$ cat src/rtl/ram_arb_pkg.sv
// Shared types and constants for the two-requester RAM arbiter.
package ram_arb_pkg;

  localparam int ADDR_W_DEF = 14;
  localparam int DATA_W_DEF = 16;

  typedef enum logic [1:0] {
    IDLE = 2'd0,
    G0   = 2'd1,
    G1   = 2'd2
  } arb_state_e;

  // Burst counter needs to hold 0..MAX_BURST-1, never narrower than one bit.
  function automatic int cnt_width(input int max_burst);
    return (max_burst <= 2) ? 1 : $clog2(max_burst);
  endfunction

endpackage

$ cat src/rtl/ram_arbiter_if.sv
// Requester and RAM-side bus of the arbiter; slave = arbiter view, master = environment view.
interface ram_arbiter_if #(
  parameter int ADDR_W = ram_arb_pkg::ADDR_W_DEF,
  parameter int DATA_W = ram_arb_pkg::DATA_W_DEF
);
  logic              req0, req1;
  logic              we0, we1;
  logic [ADDR_W-1:0] addr0, addr1;
  logic [DATA_W-1:0] wdata0, wdata1;
  logic              gnt0, gnt1;
  logic              rvalid0, rvalid1;
  logic [DATA_W-1:0] rdata0, rdata1;
  logic [ADDR_W-1:0] ram_address;
  logic [DATA_W-1:0] ram_in;
  logic              ram_load;
  logic [DATA_W-1:0] ram_out;

  modport slave (
    input  req0, req1, we0, we1, addr0, addr1, wdata0, wdata1, ram_out,
    output gnt0, gnt1, rvalid0, rvalid1, rdata0, rdata1, ram_address, ram_in, ram_load
  );

  modport master (
    output req0, req1, we0, we1, addr0, addr1, wdata0, wdata1, ram_out,
    input  gnt0, gnt1, rvalid0, rvalid1, rdata0, rdata1, ram_address, ram_in, ram_load
  );
endinterface

$ cat src/rtl/ram_arb_rport.sv
// Per-requester read-return register: captures RAM data on the edge that ends a read beat.
module ram_arb_rport #(
  parameter int DATA_W = ram_arb_pkg::DATA_W_DEF
) (
  input  logic              clk,
  input  logic              rst_n,
  input  logic              rd_en_i,
  input  logic [DATA_W-1:0] rdata_i,
  output logic              rvalid_o,
  output logic [DATA_W-1:0] rdata_o
);
  logic              rvalid_q;
  logic [DATA_W-1:0] rdata_q;

  always_ff @(posedge clk or negedge rst_n) begin
    if (!rst_n) begin
      rvalid_q <= 1'b0;
      rdata_q  <= '0;
    end else begin
      rvalid_q <= rd_en_i;
      if (rd_en_i) rdata_q <= rdata_i;
    end
  end

  assign rvalid_o = rvalid_q;
  assign rdata_o  = rdata_q;
endmodule

$ cat src/rtl/ram_arbiter.sv
// Round-robin arbiter sharing one single-port RAM between the CPU (req 0) and DMA (req 1),
// with bounded bursts under contention and registered read return.
module ram_arbiter
  import ram_arb_pkg::*;
#(
  parameter int ADDR_W    = ADDR_W_DEF,
  parameter int DATA_W    = DATA_W_DEF,
  parameter int MAX_BURST = 4
) (
  input  logic          clk,
  input  logic          rst_n,
  ram_arbiter_if.slave  bus
);
  localparam int            CW       = cnt_width(MAX_BURST);
  localparam logic [CW-1:0] CNT_LAST = CW'(MAX_BURST - 1);

  arb_state_e    state_q;
  logic [CW-1:0] cnt_q;
  logic          last_q;
  logic          beat0, beat1;

  assign beat0 = (state_q == G0) && bus.req0;
  assign beat1 = (state_q == G1) && bus.req1;

  always_comb begin
    bus.ram_address = '0;
    bus.ram_in      = '0;
    bus.ram_load    = 1'b0;
    if (beat0) begin
      bus.ram_address = bus.addr0;
      bus.ram_in      = bus.wdata0;
      bus.ram_load    = bus.we0 & rst_n;
    end else if (beat1) begin
      bus.ram_address = bus.addr1;
      bus.ram_in      = bus.wdata1;
      bus.ram_load    = bus.we1 & rst_n;
    end
  end

  assign bus.gnt0 = (state_q == G0);
  assign bus.gnt1 = (state_q == G1);

  // Tie from IDLE goes to whichever requester was not served last.
  always_ff @(posedge clk or negedge rst_n) begin
    if (!rst_n) begin
      state_q <= IDLE;
      cnt_q   <= '0;
      last_q  <= 1'b1;
    end else begin
      case (state_q)
        IDLE: begin
          if (bus.req0 && (!bus.req1 || last_q)) begin
            state_q <= G0;
            last_q  <= 1'b0;
            cnt_q   <= '0;
          end else if (bus.req1) begin
            state_q <= G1;
            last_q  <= 1'b1;
            cnt_q   <= '0;
          end
        end
        G0: begin
          if (!bus.req0) begin
            state_q <= bus.req1 ? G1 : IDLE;
            last_q  <= bus.req1 ? 1'b1 : last_q;
            cnt_q   <= '0;
          end else if (bus.req1 && cnt_q == CNT_LAST) begin
            state_q <= G1;
            last_q  <= 1'b1;
            cnt_q   <= '0;
          end else if (cnt_q != CNT_LAST) begin
            cnt_q <= cnt_q + 1'b1;
          end
        end
        G1: begin
          if (!bus.req1) begin
            state_q <= bus.req0 ? G0 : IDLE;
            last_q  <= bus.req0 ? 1'b0 : last_q;
            cnt_q   <= '0;
          end else if (bus.req0 && cnt_q == CNT_LAST) begin
            state_q <= G0;
            last_q  <= 1'b0;
            cnt_q   <= '0;
          end else if (cnt_q != CNT_LAST) begin
            cnt_q <= cnt_q + 1'b1;
          end
        end
        default: state_q <= IDLE;
      endcase
    end
  end

  ram_arb_rport #(.DATA_W(DATA_W)) u_rport0 (
    .clk      (clk),
    .rst_n    (rst_n),
    .rd_en_i  (beat0 & ~bus.we0),
    .rdata_i  (bus.ram_out),
    .rvalid_o (bus.rvalid0),
    .rdata_o  (bus.rdata0)
  );

  ram_arb_rport #(.DATA_W(DATA_W)) u_rport1 (
    .clk      (clk),
    .rst_n    (rst_n),
    .rd_en_i  (beat1 & ~bus.we1),
    .rdata_i  (bus.ram_out),
    .rvalid_o (bus.rvalid1),
    .rdata_o  (bus.rdata1)
  );
endmodule

$ cat src/flat_wrapper.sv
// flat-port wrapper written by rule: the top's interface ports become plain ports
module ram_arbiter_flat import ram_arb_pkg::*;
#(
  parameter int ADDR_W    = ADDR_W_DEF,
  parameter int DATA_W    = DATA_W_DEF,
  parameter int MAX_BURST = 4
)
  (clk, rst_n, bus_req0, bus_req1, bus_we0, bus_we1, bus_addr0, bus_addr1, bus_wdata0, bus_wdata1, bus_ram_out, bus_gnt0, bus_gnt1, bus_rvalid0, bus_rvalid1, bus_rdata0, bus_rdata1, bus_ram_address, bus_ram_in, bus_ram_load);
  ram_arbiter_if #(.ADDR_W(ADDR_W), .DATA_W(DATA_W)) bus_i ();
  input  logic clk;
  input  logic rst_n;
  input wire logic [$bits(bus_i.req0)-1:0] bus_req0;
  input wire logic [$bits(bus_i.req1)-1:0] bus_req1;
  input wire logic [$bits(bus_i.we0)-1:0] bus_we0;
  input wire logic [$bits(bus_i.we1)-1:0] bus_we1;
  input wire logic [$bits(bus_i.addr0)-1:0] bus_addr0;
  input wire logic [$bits(bus_i.addr1)-1:0] bus_addr1;
  input wire logic [$bits(bus_i.wdata0)-1:0] bus_wdata0;
  input wire logic [$bits(bus_i.wdata1)-1:0] bus_wdata1;
  input wire logic [$bits(bus_i.ram_out)-1:0] bus_ram_out;
  output wire logic [$bits(bus_i.gnt0)-1:0] bus_gnt0;
  output wire logic [$bits(bus_i.gnt1)-1:0] bus_gnt1;
  output wire logic [$bits(bus_i.rvalid0)-1:0] bus_rvalid0;
  output wire logic [$bits(bus_i.rvalid1)-1:0] bus_rvalid1;
  output wire logic [$bits(bus_i.rdata0)-1:0] bus_rdata0;
  output wire logic [$bits(bus_i.rdata1)-1:0] bus_rdata1;
  output wire logic [$bits(bus_i.ram_address)-1:0] bus_ram_address;
  output wire logic [$bits(bus_i.ram_in)-1:0] bus_ram_in;
  output wire logic [$bits(bus_i.ram_load)-1:0] bus_ram_load;
  assign bus_i.req0 = bus_req0;
  assign bus_i.req1 = bus_req1;
  assign bus_i.we0 = bus_we0;
  assign bus_i.we1 = bus_we1;
  assign bus_i.addr0 = bus_addr0;
  assign bus_i.addr1 = bus_addr1;
  assign bus_i.wdata0 = bus_wdata0;
  assign bus_i.wdata1 = bus_wdata1;
  assign bus_i.ram_out = bus_ram_out;
  assign bus_gnt0 = bus_i.gnt0;
  assign bus_gnt1 = bus_i.gnt1;
  assign bus_rvalid0 = bus_i.rvalid0;
  assign bus_rvalid1 = bus_i.rvalid1;
  assign bus_rdata0 = bus_i.rdata0;
  assign bus_rdata1 = bus_i.rdata1;
  assign bus_ram_address = bus_i.ram_address;
  assign bus_ram_in = bus_i.ram_in;
  assign bus_ram_load = bus_i.ram_load;
  ram_arbiter #(.ADDR_W(ADDR_W), .DATA_W(DATA_W), .MAX_BURST(MAX_BURST)) u_core (.clk(clk), .rst_n(rst_n), .bus(bus_i));
endmodule
$ cat config.mk
export PLATFORM = asap7
export DESIGN_NAME = ram_arbiter_flat
export DESIGN_NICKNAME = d
export VERILOG_FILES = /design/src/rtl/ram_arb_pkg.sv /design/src/rtl/ram_arbiter_if.sv /design/src/rtl/ram_arb_rport.sv /design/src/rtl/ram_arbiter.sv /design/src/flat_wrapper.sv
export SDC_FILE = /design/constraint.sdc
export NUM_CORES = 1
export LEC_CHECK = 0
export BUFFER_PORTS_ARGS = -buffer_cell BUFx2_ASAP7_75t_R
export CAP_MARGIN = 20
export CORE_MARGIN = 3
export CORE_UTILIZATION = 40
export CORNER = BC
export CTS_BUF_LIST = BUFx16f_ASAP7_75t_R
export DETAILED_ROUTE_END_ITERATION = 6
export GPL_TIMING_DRIVEN = 0
export HOLD_SLACK_MARGIN = 3.0
export MAX_ROUTING_LAYER = M5
export PLACE_DENSITY = 0.83
export SYNTH_ARGS = -nofsm -noshare
export SYNTH_HDL_FRONTEND = slang
export SYNTH_SLANG_ARGS = --single-unit
$ cat constraint.sdc
# times in ps, capacitances in fF
create_clock -name clk -period 300 [get_ports clk]
set_clock_uncertainty 15 [all_clocks]
set_input_delay 0 -clock clk [delete_from_list [all_inputs] [get_ports clk]]
set_output_delay 0 -clock clk [all_outputs]
set_load 5 [all_outputs]
==> results of run 1 <==
[cell families after synthesis]
kind of cell | Yosys count | share of synthesized area, %
simple gates | 54 | 15.0
other cells | 1 | 0.134
xor+xnor | 1 | 0.490
buf+inv | 64 | 11.7
compound gates | 83 | 27.6
flops | 39 | 45.1
[per-layer routing]
layer	global-route usage (%)	wire length, um	vias up
M7	-	0	-
M6	-	0	0
M5	4.62	163	0
M4	4.26	174	108
M3	13.0	593	271
M2	10.7	363	1801
M1	-	-	1339
[final cells by class]
cell class / instances / area, um^2
sequential: 39 / 14.8
tap: 64 / 1.87
clock inverter: 3 / 0.190
buffer: 21 / 1.87
fill: 397 / 23.5
inverter: 43 / 1.95
multi-input combinational: 138 / 14.1
timing repair buffer: 224 / 16.3
clock buffer: 5 / 1.60
tie: 39 / 1.71
[worst max-delay path: cells and delay by family (launching register included)]
kind	cells	cell delay, ps
flip-flops	1	38
AO/OA/AOI/OAI	1	26
buffers and inverters	5	93
AND/OR/NAND/NOR	1	22
[registers in the layout, summed over array words and instances, names as in the netlist]
signal and count:
u_core.u_rport0.rdata_o 16, u_core.u_rport1.rdata_o 16, u_core.cnt_q 2, u_core.state_q 2, u_core.last_q 1, u_core.u_rport0.rvalid_o 1
u_core.u_rport1.rvalid_o 1
[timing repair]
item                      CTS  global route
gates resized for setup     0             0
setup buffers               0             0
hold buffers               77             0
hold endpoints to repair   77             0
[metrics by stage]
step           cells  hold slack (ps)
4_1_cts          576             3.17
5_1_grt          576             5.78
6_report         576             5.48
3_3_place_gp     491             1.20
3_5_place_dp     491             1.30
2_1_floorplan    280            -40.8
[final timing paths]
kind / to / slack [ps] / from
max: bus_ram_address[1] / 71 / u_core.state_q[1]
min: u_core.u_rport0.rdata_o[0] / 5 / bus_ram_out[0]
max reg2reg: u_core.u_rport0.rdata_o[12] / 89 / u_core.state_q[1]
min reg2reg: u_core.u_rport1.rdata_o[12] / 36 / u_core.u_rport1.rdata_o[12]
max in group asynchronous: u_core.u_rport1.rdata_o[5] / 205 / rst_n
min in group asynchronous: u_core.last_q / 10 / rst_n
[synth_stat cells, types with 2 or more instances]
cell	number	share of area [%]
AND2x2	22	5.9
AND3x1	5	1.3
AO21x1	24	6.4
AO21x2	10	3.1
AO221x1	2	0.89
AO22x1	3	1.2
AO32x1	33	12
AOI21x1	2	0.71
BUFx2	12	2.7
BUFx3	5	1.3
BUFx6f	3	1.3
DFFASRHQNx1	39	45
INVx1	41	5.5
NAND2x1	3	0.80
NOR2x1	15	4.0
OA211x2	4	1.4
OA21x2	3	0.93
OR3x1	4	1.1
OR4x1	2	0.62
[report_power, final]
part           switching [mW]  internal, mW
Sequential             0.0507         0.324
Clock                  0.0821         0.155
Combinational           0.492         0.418
==> out/qor.csv, run 1 <==
metric,value,unit
status,"finished, final reports clean",
post-route-drc-count,0,
max_stage_delay,38,ps
area_delta_synth_final,66.1,%
portBuffers,147,
core_area,77.9,um^2
relSlewSlack,61.9,%
grt.total_usage,8.60,%
mostFrequentLayoutCell,BUFx2,
num_vias,3519,
crit_chain,BUFx3 -> INVx1 -> BUFx3 -> AND2x2 -> BUFx2 -> AO32x1 -> BUFx2,
path_clk_slew,9,ps
hold_viol,0,
io_pins,149,
synth_cells,242,
synth.cell_area,32.7,um^2
maxCapViolCount,0,
overflow,0,
fmax,4360,MHz
min_path_type,input pin to register,
cts.sinks,39,
rows,32,
yosysUniqueCellTypes,29,
clockBufferDepth,2,
place_ws,106,ps
critPathKind,register to output pin,
synth_ff_type,DFFASRHQNx1,
tns,0,ps
setup_violations,0,
drt_iter0_drc,107,
critPathLaunchType,register,
period_share,76.5,%
critPathCaptureType,output pin,
grt_pass1_wl,1.91,mm
grt_pass1_vias,3483,
avgSynthCellArea,0.135,um^2
slew_violations,0,
cp_slowest_cell,DFFASRHQNx1,
async_flop_share,100,%
critical_path.max_fanout,10,
ir_drop,9.14,mV
drtPass1Iterations,5,
ys_seq_area_share,45.1,%
initial_utilization,42.0,%
finalWorstSetupSlack,70.5,ps
viasPerCell,6.11,
ant_nets,0,
worstRegToRegCells,7,
dp_hpwl,1.01,mm
final_cell_mix,"236 x BUFx2, 42 x INVx1, 39 x DFFASRHQNx1, 39 x TIEHIx1, 33 x AO32x1",
fin_area,54.4,um^2
drive_gt1_share,58.0,%
wl_per_cell,2.25,um
routed_wl,1.29,mm
root_buffer,BUFx16f,
cts_tree,built,
gp_congestion,0.593,
dieHeight,15.0,um
min_period,229,ps
holdPathStages,5,
power_per_cell_area,28000,mW/mm^2
placed_area,47.0,um^2
synth_seq_cells,39,
crit_required,285,ps
grt_max_degree,39,
chipWidth,15.0,um
rsz0062_at_grt,no,
diodes,0,
cp.arrival,214,ps
die_area,226,um^2
insertion_delay,31,ps
p_leak,28.3,nW
power.total,1.52,mW
tightest_slew,122,ps
nNetsFinal,593,
cts_buffers,5,
final_util,69.8,%
yosys_warnings,1,
htreeDepth,2,
No activity file was read; power rests on OpenSTA's default activity.
==> run 2: changes to the inputs <==
==> constraint.sdc (replaced) <==
# times in ps, capacitances in fF
create_clock -name clk -period 222 [get_ports clk]
set_clock_uncertainty 15 [all_clocks]
set_input_delay 0 -clock clk [delete_from_list [all_inputs] [get_ports clk]]
set_output_delay 0 -clock clk [all_outputs]
set_load 5 [all_outputs]
==> run 2 against run 1 <==
Effect of this change:
- power grew 36%
- combinational power grew 37%
- worst setup slack lost 65 ps
- hold slack lost 0.58 ps
- global-route usage is essentially flat
- flip-flop and latch count is the same
- design area grew 0.43%
- clock-buffer cell count is the same
- register-to-register slack lost 76 ps
- routed wire length shrank 0.39%
- sequential power grew 35%
- via count shrank 0.63%
- largest cell class unchanged
==> out/qor.csv, run 2 (synthesis gave the netlist of run 1 again) <==
metric,value,unit,change
drive_gt1_share,58.4,%,was 58.0%
seq_area,14.8,um^2,unchanged
ant_nets,0,,unchanged
fin_area,54.6,um^2,was 54.4 um^2
critPathLaunchType,register,,unchanged
chipWidth,15.0,um,unchanged
area_delta_synth_final,66.8,%,was 66.1%
min_period,216,ps,
initial_utilization,42.0,%,unchanged
maxCapViolCount,0,,unchanged
dp_hpwl,1.01,mm,unchanged
rrSetupSlack,12,ps,was 89 ps
drtPass1Iterations,3,,was 5
cts.sinks,39,,unchanged
final_cells,576,,unchanged
grt_pass1_wl,1.91,mm,about the same
rows,32,,unchanged
drt_iter0_drc,117,,was 107
fill_cells,396,,was 397
cts_tree,built,,unchanged
crit_chain,BUFx6f -> INVx1 -> BUFx6f -> AND2x4 -> BUFx3 -> AO32x1 -> BUFx2,,was BUFx3 -> INVx1 -> BUFx3 -> AND2x2 -> BUFx2 -> AO32x1 -> BUFx2
core_area,77.9,um^2,unchanged
post-route-drc-count,0,,unchanged
p_leak,28.6,nW,was 28.3 nW
rsz0062_at_grt,no,,unchanged
io_pins,149,,unchanged
overflow,0,,unchanged
path_buf_inv,5,,unchanged
viasPerCell,6.07,,was 6.11
setup_violations,0,,unchanged
finalWorstSetupSlack,5.83,ps,was 70.5 ps
gp_congestion,0.593,,unchanged
power_per_cell_area,38000,mW/mm^2,was 28000 mW/mm^2
crit_required,207,ps,was 285 ps
grt_max_degree,39,,unchanged
final_cell_mix,"234 x BUFx2, 41 x INVx1, 39 x DFFASRHQNx1, 39 x TIEHIx1, 33 x AO32x1",,"was 236 x BUFx2, 42 x INVx1, 39 x DFFASRHQNx1, 39 x TIEHIx1, 33 x AO32x1"
tns,0,ps,unchanged
place_ws,27.6,ps,was 106 ps
cp_slowest_cell,DFFASRHQNx1,,unchanged
cp.arrival,201,ps,was 214 ps
dp.cells,491,,unchanged
path_delay_family,buffers and inverters,,unchanged
final_util,70.1,%,was 69.8%
htreeDepth,2,,unchanged
portBuffers,147,,unchanged
crit_top_cell,BUFx6f,,
whs,4.90,ps,was 5.48 ps
grt.total_usage,8.62,%,was 8.60%
ir_drop,12.4,mV,was 9.14 mV
multiInputGateArea,14.2,um^2,was 14.1 um^2
die_area,226,um^2,unchanged
grt_pass1_vias,3497,,was 3483
critical_path.max_fanout,10,,unchanged
routed_wl,1.29,mm,about the same
hold_viol,0,,unchanged
max_stage_delay,41,ps,was 38 ps
placed_area,47.0,um^2,unchanged
wl_per_cell,2.24,um,was 2.25 um
critPathCaptureType,output pin,,unchanged
tightest_slew,121,ps,was 122 ps
root_buffer,BUFx16f,,unchanged
diodes,0,,unchanged
power.total,2.07,mW,was 1.52 mW
insertion_delay,31,ps,about the same
nNetsFinal,593,,unchanged
min_path_type,input pin to register,,unchanged
period_share,97.4,%,
fmax,4630,MHz,
critPathKind,register to output pin,,unchanged
mostFrequentLayoutCell,BUFx2,,unchanged
num_vias,3497,,was 3519
path_clk_slew,8,ps,was 9 ps
status,"finished, final reports clean",,unchanged
relSlewSlack,62.0,%,was 61.9%
cts_buffers,5,,unchanged
slew_violations,0,,unchanged
clockBufferDepth,2,,unchanged
dieHeight,15.0,um,unchanged
-- run 2: repair_timing --
action | CTS | global route
setup buffers | 0 | 0
pin swaps | 0 | 0
hold buffers | 77 | 0
setup endpoints to repair | 28 | 29
gates resized for setup | 4 | 3
endpoints found under the hold margin | 77 | 0
-- run 2: cell type report --
type / count / share of cell area, %
clock buffer: 5 / 2.94
multi-input combinational: 138 / 25.9
tie: 39 / 3.12
buffer: 21 / 3.68
sequential: 39 / 27.1
inverter: 43 / 3.60
tap: 64 / 3.42
clock inverter: 3 / 0.347
timing repair buffer: 224 / 29.9
-- run 2: power by group --
group / total [mW] / internal [mW] / switching, mW
sequential: 0.508 / 0.438 / 0.0699
combinational: 1.25 / 0.578 / 0.667
clock: 0.321 / 0.210 / 0.111
total: 2.07 / 1.23 / 0.848
-- run 2: final timing paths --
kind | depth (start not counted) | from | endpoint
setup / recovery | 7 | u_core.state_q[1] | bus_ram_address[1]
hold / removal | 4 | bus_we0 | u_core.u_rport0.rvalid_o
setup reg to reg | 7 | u_core.state_q[1] | u_core.u_rport0.rdata_o[12]
hold reg to reg | 2 | u_core.u_rport1.rdata_o[12] | u_core.u_rport1.rdata_o[12]
max in group asynchronous | 6 | rst_n | u_core.u_rport1.rdata_o[5]
min in group asynchronous | 6 | rst_n | u_core.last_q
-- run 2: worst register-to-register path, stage by stage, from the launching register on --
cell and delay [ps]:
DFFASRHQNx1 41, BUFx6f 17, INVx1 12, OR4x2 42, INVx3 19, BUFx6f 19
AO21x2 20, BUFx2 12
-- run 2: metal layers --
| metal | up-vias | GRT usage [%] | wire (um) |
|---|---|---|---|
| M1 | 1339 | - | - |
| M6 | 0 | - | 0 |
| M3 | 270 | 13.1 | 590 |
| M4 | 110 | 4.07 | 166 |
| M2 | 1778 | 10.8 | 371 |
| M7 | - | - | 0 |
| M5 | 0 | 4.62 | 161 |
==> run 3: changes to the inputs <==
--- a/config.mk
+++ b/config.mk
@@ -18,4 +18,6 @@
 export PLACE_DENSITY = 0.83
 export SYNTH_ARGS = -nofsm -noshare
 export SYNTH_HDL_FRONTEND = slang
+export SYNTH_HIERARCHICAL = 1
+export SYNTH_MINIMUM_KEEP_SIZE = 0
 export SYNTH_SLANG_ARGS = --single-unit
==> constraint.sdc (replaced) <==
# times in ps, capacitances in fF
create_clock -name clk -period 222 [get_ports clk]
set_clock_uncertainty 15 [all_clocks]
set_input_delay 55.5 -clock clk [delete_from_list [all_inputs] [get_ports clk]]
set_output_delay 55.5 -clock clk [all_outputs]
set_load 5 [all_outputs]
==> run 3 against run 2 <==
Effect of this change:
- the run now ends with negative setup slack unresolved
- core utilization decreased by 4.0 points
- design area down 5.7%
- maximum frequency shrank 13%
- critical endpoint is now bus_ram_address[7]
- highest routed layer unchanged
==> out/qor.csv, run 3 <==
metric,value,unit,change
area_delta_synth_final,56.6,%,was 66.8%
hold_viol,0,,unchanged
synth_common_cells,"42 x INVx1, 39 x DFFASRHQNx1, 31 x AO32x1, 31 x NOR2x1, 20 x AO21x2",,"was 41 x INVx1, 39 x DFFASRHQNx1, 33 x AO32x1"
synth_seq_cells,39,,unchanged
rows,32,,unchanged
grt_max_degree,41,,was 39
drtPass1Iterations,2,,was 3
dieHeight,15.1,um,was 15.0 um
relSlewSlack,60.0,%,was 62.0%
holdPathStages,2,,was 4
io_pins,149,,unchanged
grt_busiest_layer,M2,,was M3
cp.arrival,179,ps,was 201 ps
p_sw_share,39.9,%,was 40.9%
period_share,112,%,was 97.4%
nNetsFinal,529,,was 593
grt.total_usage,8.44,%,was 8.62%
tns,-806,ps,was 0 ps
insertion_delay,31,ps,about the same
worstHoldStart,bus_ram_out[15],,was bus_we0
cts.sinks,39,,unchanged
cts_buffers,5,,unchanged
violations,negative setup slack,,
final_util,66.1,%,was 70.1%
crit_top_cell,BUFx3,,was BUFx6f
rsz0062_at_grt,yes,,was no
yosys_warnings,35,,was 1
synth.area.top_cells,"DFFASRHQNx1 45%, AO32x1 11%, NOR2x1 8.2%",,"was DFFASRHQNx1 45%, AO32x1 12%, AO21x1 6.4%"
routed_wl,1.29,mm,about the same
synth_top_area_share,44.9,%,was 45.1%
worstRegToRegCells,7,,unchanged
status,finished with violations,,"was finished, final reports clean"
chipWidth,15.1,um,was 15.0 um
dp_hpwl,1.06,mm,was 1.01 mm
synth.cell_area,32.9,um^2,was 32.7 um^2
critical_path.max_fanout,10,,unchanged
dp.cells,489,,was 491
max_stage_delay,49,ps,was 41 ps
path_delay_family,buffers and inverters,,unchanged
fmax,4010,MHz,was 4630 MHz
drive_gt1_share,51.1,%,was 58.4%
finalWorstSetupSlack,-27.5,ps,was 5.83 ps
yosysUniqueCellTypes,29,,unchanged
critPathKind,register to output pin,,unchanged
avgSynthCellArea,0.137,um^2,was 0.135 um^2
grt_pass1_vias,3086,,was 3497
clock_power_share,17.5,%,was 15.5%
overflow,0,,unchanged
min_period,249,ps,was 216 ps
synth_cells,241,,was 242
switchingPower,0.736,mW,was 0.848 mW
cts_tree,built,,unchanged
clockBufferDepth,2,,unchanged
async_flop_share,100,%,unchanged
min_path_type,input pin to register,,unchanged
r2r-end,u_core/u_rport1/rdata_o[14],,was u_core.u_rport0.rdata_o[12]
core_area,77.9,um^2,unchanged
synth_top_area_cell,DFFASRHQNx1,,unchanged
critPathCaptureType,output pin,,unchanged
maxCapViolCount,0,,unchanged
portBuffers,148,,was 147
p_int,1.11,mW,was 1.23 mW
p_comb_share,52.9,%,was 60.0%
r2r_start,u_core/state_q[1],,was u_core.state_q[1]
synth_ff_type,DFFASRHQNx1,,unchanged
viasPerCell,6.43,,was 6.07
num_vias,3293,,was 3497
slew_violations,0,,unchanged
cts-hold-fix-buffers,0,,was 77
final_cells,512,,was 576
crit_required,152,ps,was 207 ps
grt_util_m3,11.2,%,was 13.1%
synth.most_common_cell,INVx1,,unchanged
seqPwrFrac,29.6,%,was 24.5%
placed_area,47.1,um^2,was 47.0 um^2
post-route-drc-count,0,,unchanged
path_clk_slew,8,ps,about the same
die_area,227,um^2,was 226 um^2
fin_area,51.5,um^2,was 54.6 um^2
power_per_cell_area,35800,mW/mm^2,was 38000 mW/mm^2
crit_chain,BUFx3 -> AND3x4 -> BUFx6f -> AO32x1 -> BUFx3,,was BUFx6f -> INVx1 -> BUFx6f -> AND2x4 -> BUFx3 -> AO32x1 -> BUFx2
path_buf_inv,3,,was 5
m4_usage,4.16,%,was 4.07%
root_buffer,BUFx16f,,unchanged
ant_nets,0,,unchanged
diodes,0,,unchanged
htreeDepth,2,,unchanged
initial_utilization,42.2,%,was 42.0%
ir_drop,10.3,mV,was 12.4 mV
grt_pass1_wl,1.84,mm,was 1.91 mm
critPathLaunchType,register,,unchanged
wl_per_cell,2.52,um,was 2.24 um
mostFrequentLayoutCell,BUFx2,,unchanged
drt_iter0_drc,71,,was 117
cp_slowest_cell,DFFASRHQNx1,,unchanged
p_leak,27.3,nW,was 28.6 nW
gp_congestion,0.597,,was 0.593
ys_seq_area_share,44.9,%,was 45.1%
m2_usage,11.5,%,was 10.8%
setup_violations,32,,was 0
final_cell_mix,"119 x BUFx2, 45 x BUFx3, 42 x INVx1, 39 x DFFASRHQNx1, 39 x TIEHIx1",,"was 234 x BUFx2, 41 x INVx1, 39 x DFFASRHQNx1, 39 x TIEHIx1, 33 x AO32x1"
rrSetupSlack,15,ps,was 12 ps
min_to,u_core/u_rport0/rdata_o[15],,was u_core.u_rport0.rvalid_o
tightest_slew,128,ps,was 121 ps
## run 3: worst max path at each step
stage	from	to	slack (ps)	cells past startpoint
after floorplan	u_core/state_q[1]	bus_ram_address[10]	10	4
after global placement	rst_n	bus_ram_load	-19	3
final	u_core/state_q[0]	bus_ram_address[7]	-27	5
after detailed placement	rst_n	bus_ram_load	-19	3
after CTS	u_core/state_q[0]	bus_ram_load	-25	6
after global routing	u_core/state_q[1]	bus_ram_address[7]	-31	6
## run 3: power groups by stage
stage                     Clock (mW)  Sequential (mW)  Combinational, mW
final                          0.324            0.546              0.975
after global routing           0.333            0.554               1.02
after CTS                      0.326            0.546              0.982
after detailed placement           0            0.550              0.913
after global placement             0            0.547              0.906
after floorplan                    0            0.538              0.657
## run 3: timing repair
item                       in CTS  in global routing
setup buffers                  14                  1
resized for setup              55                  0
pin swaps                       3                  3
gates cloned                    0                  0
setup endpoints to repair      32                 32
## run 3: kinds of logic (layout without fill, tap and decap cells)
group | Yosys count | in the layout | share of synthesized area [%]
AO/OA/AOI/OAI | 84 | 84 | 28.5
buffers and inverters | 63 | 234 | 12.0
AND/OR/NAND/NOR | 52 | 52 | 14.2
flip-flops | 39 | 39 | 44.9
other | 3 | 39 | 0.399
## run 3: layout make-up
class / instances / area (um^2)
Buffer: 19 / 2.38
Clock buffer: 5 / 1.60
Clock inverter: 3 / 0.204
Fill cell: 422 / 26.4
Inverter: 44 / 1.97
Multi-Input combinational cell: 136 / 14.2
Sequential cell: 39 / 14.8
Tap cell: 64 / 1.87
Tie cell: 39 / 1.71
Timing Repair Buffer: 163 / 12.9
## run 3: metal layers
layer	vias to the layer above	wire (um)
M1	1198	-
M2	1663	371
M3	307	543
M4	125	176
M5	0	201
M6	0	0
M7	-	0
## run 3: through the flow
stage	worst slack, ps	total power [mW]	hold slack [ps]
floorplan	10.1	1.19	14.7
global placement	-18.6	1.45	33.3
detailed placement	-19.1	1.46	33.9
CTS	-25.0	1.85	21.9
global route	-31.4	1.90	21.5
finish	-27.5	1.84	22.3
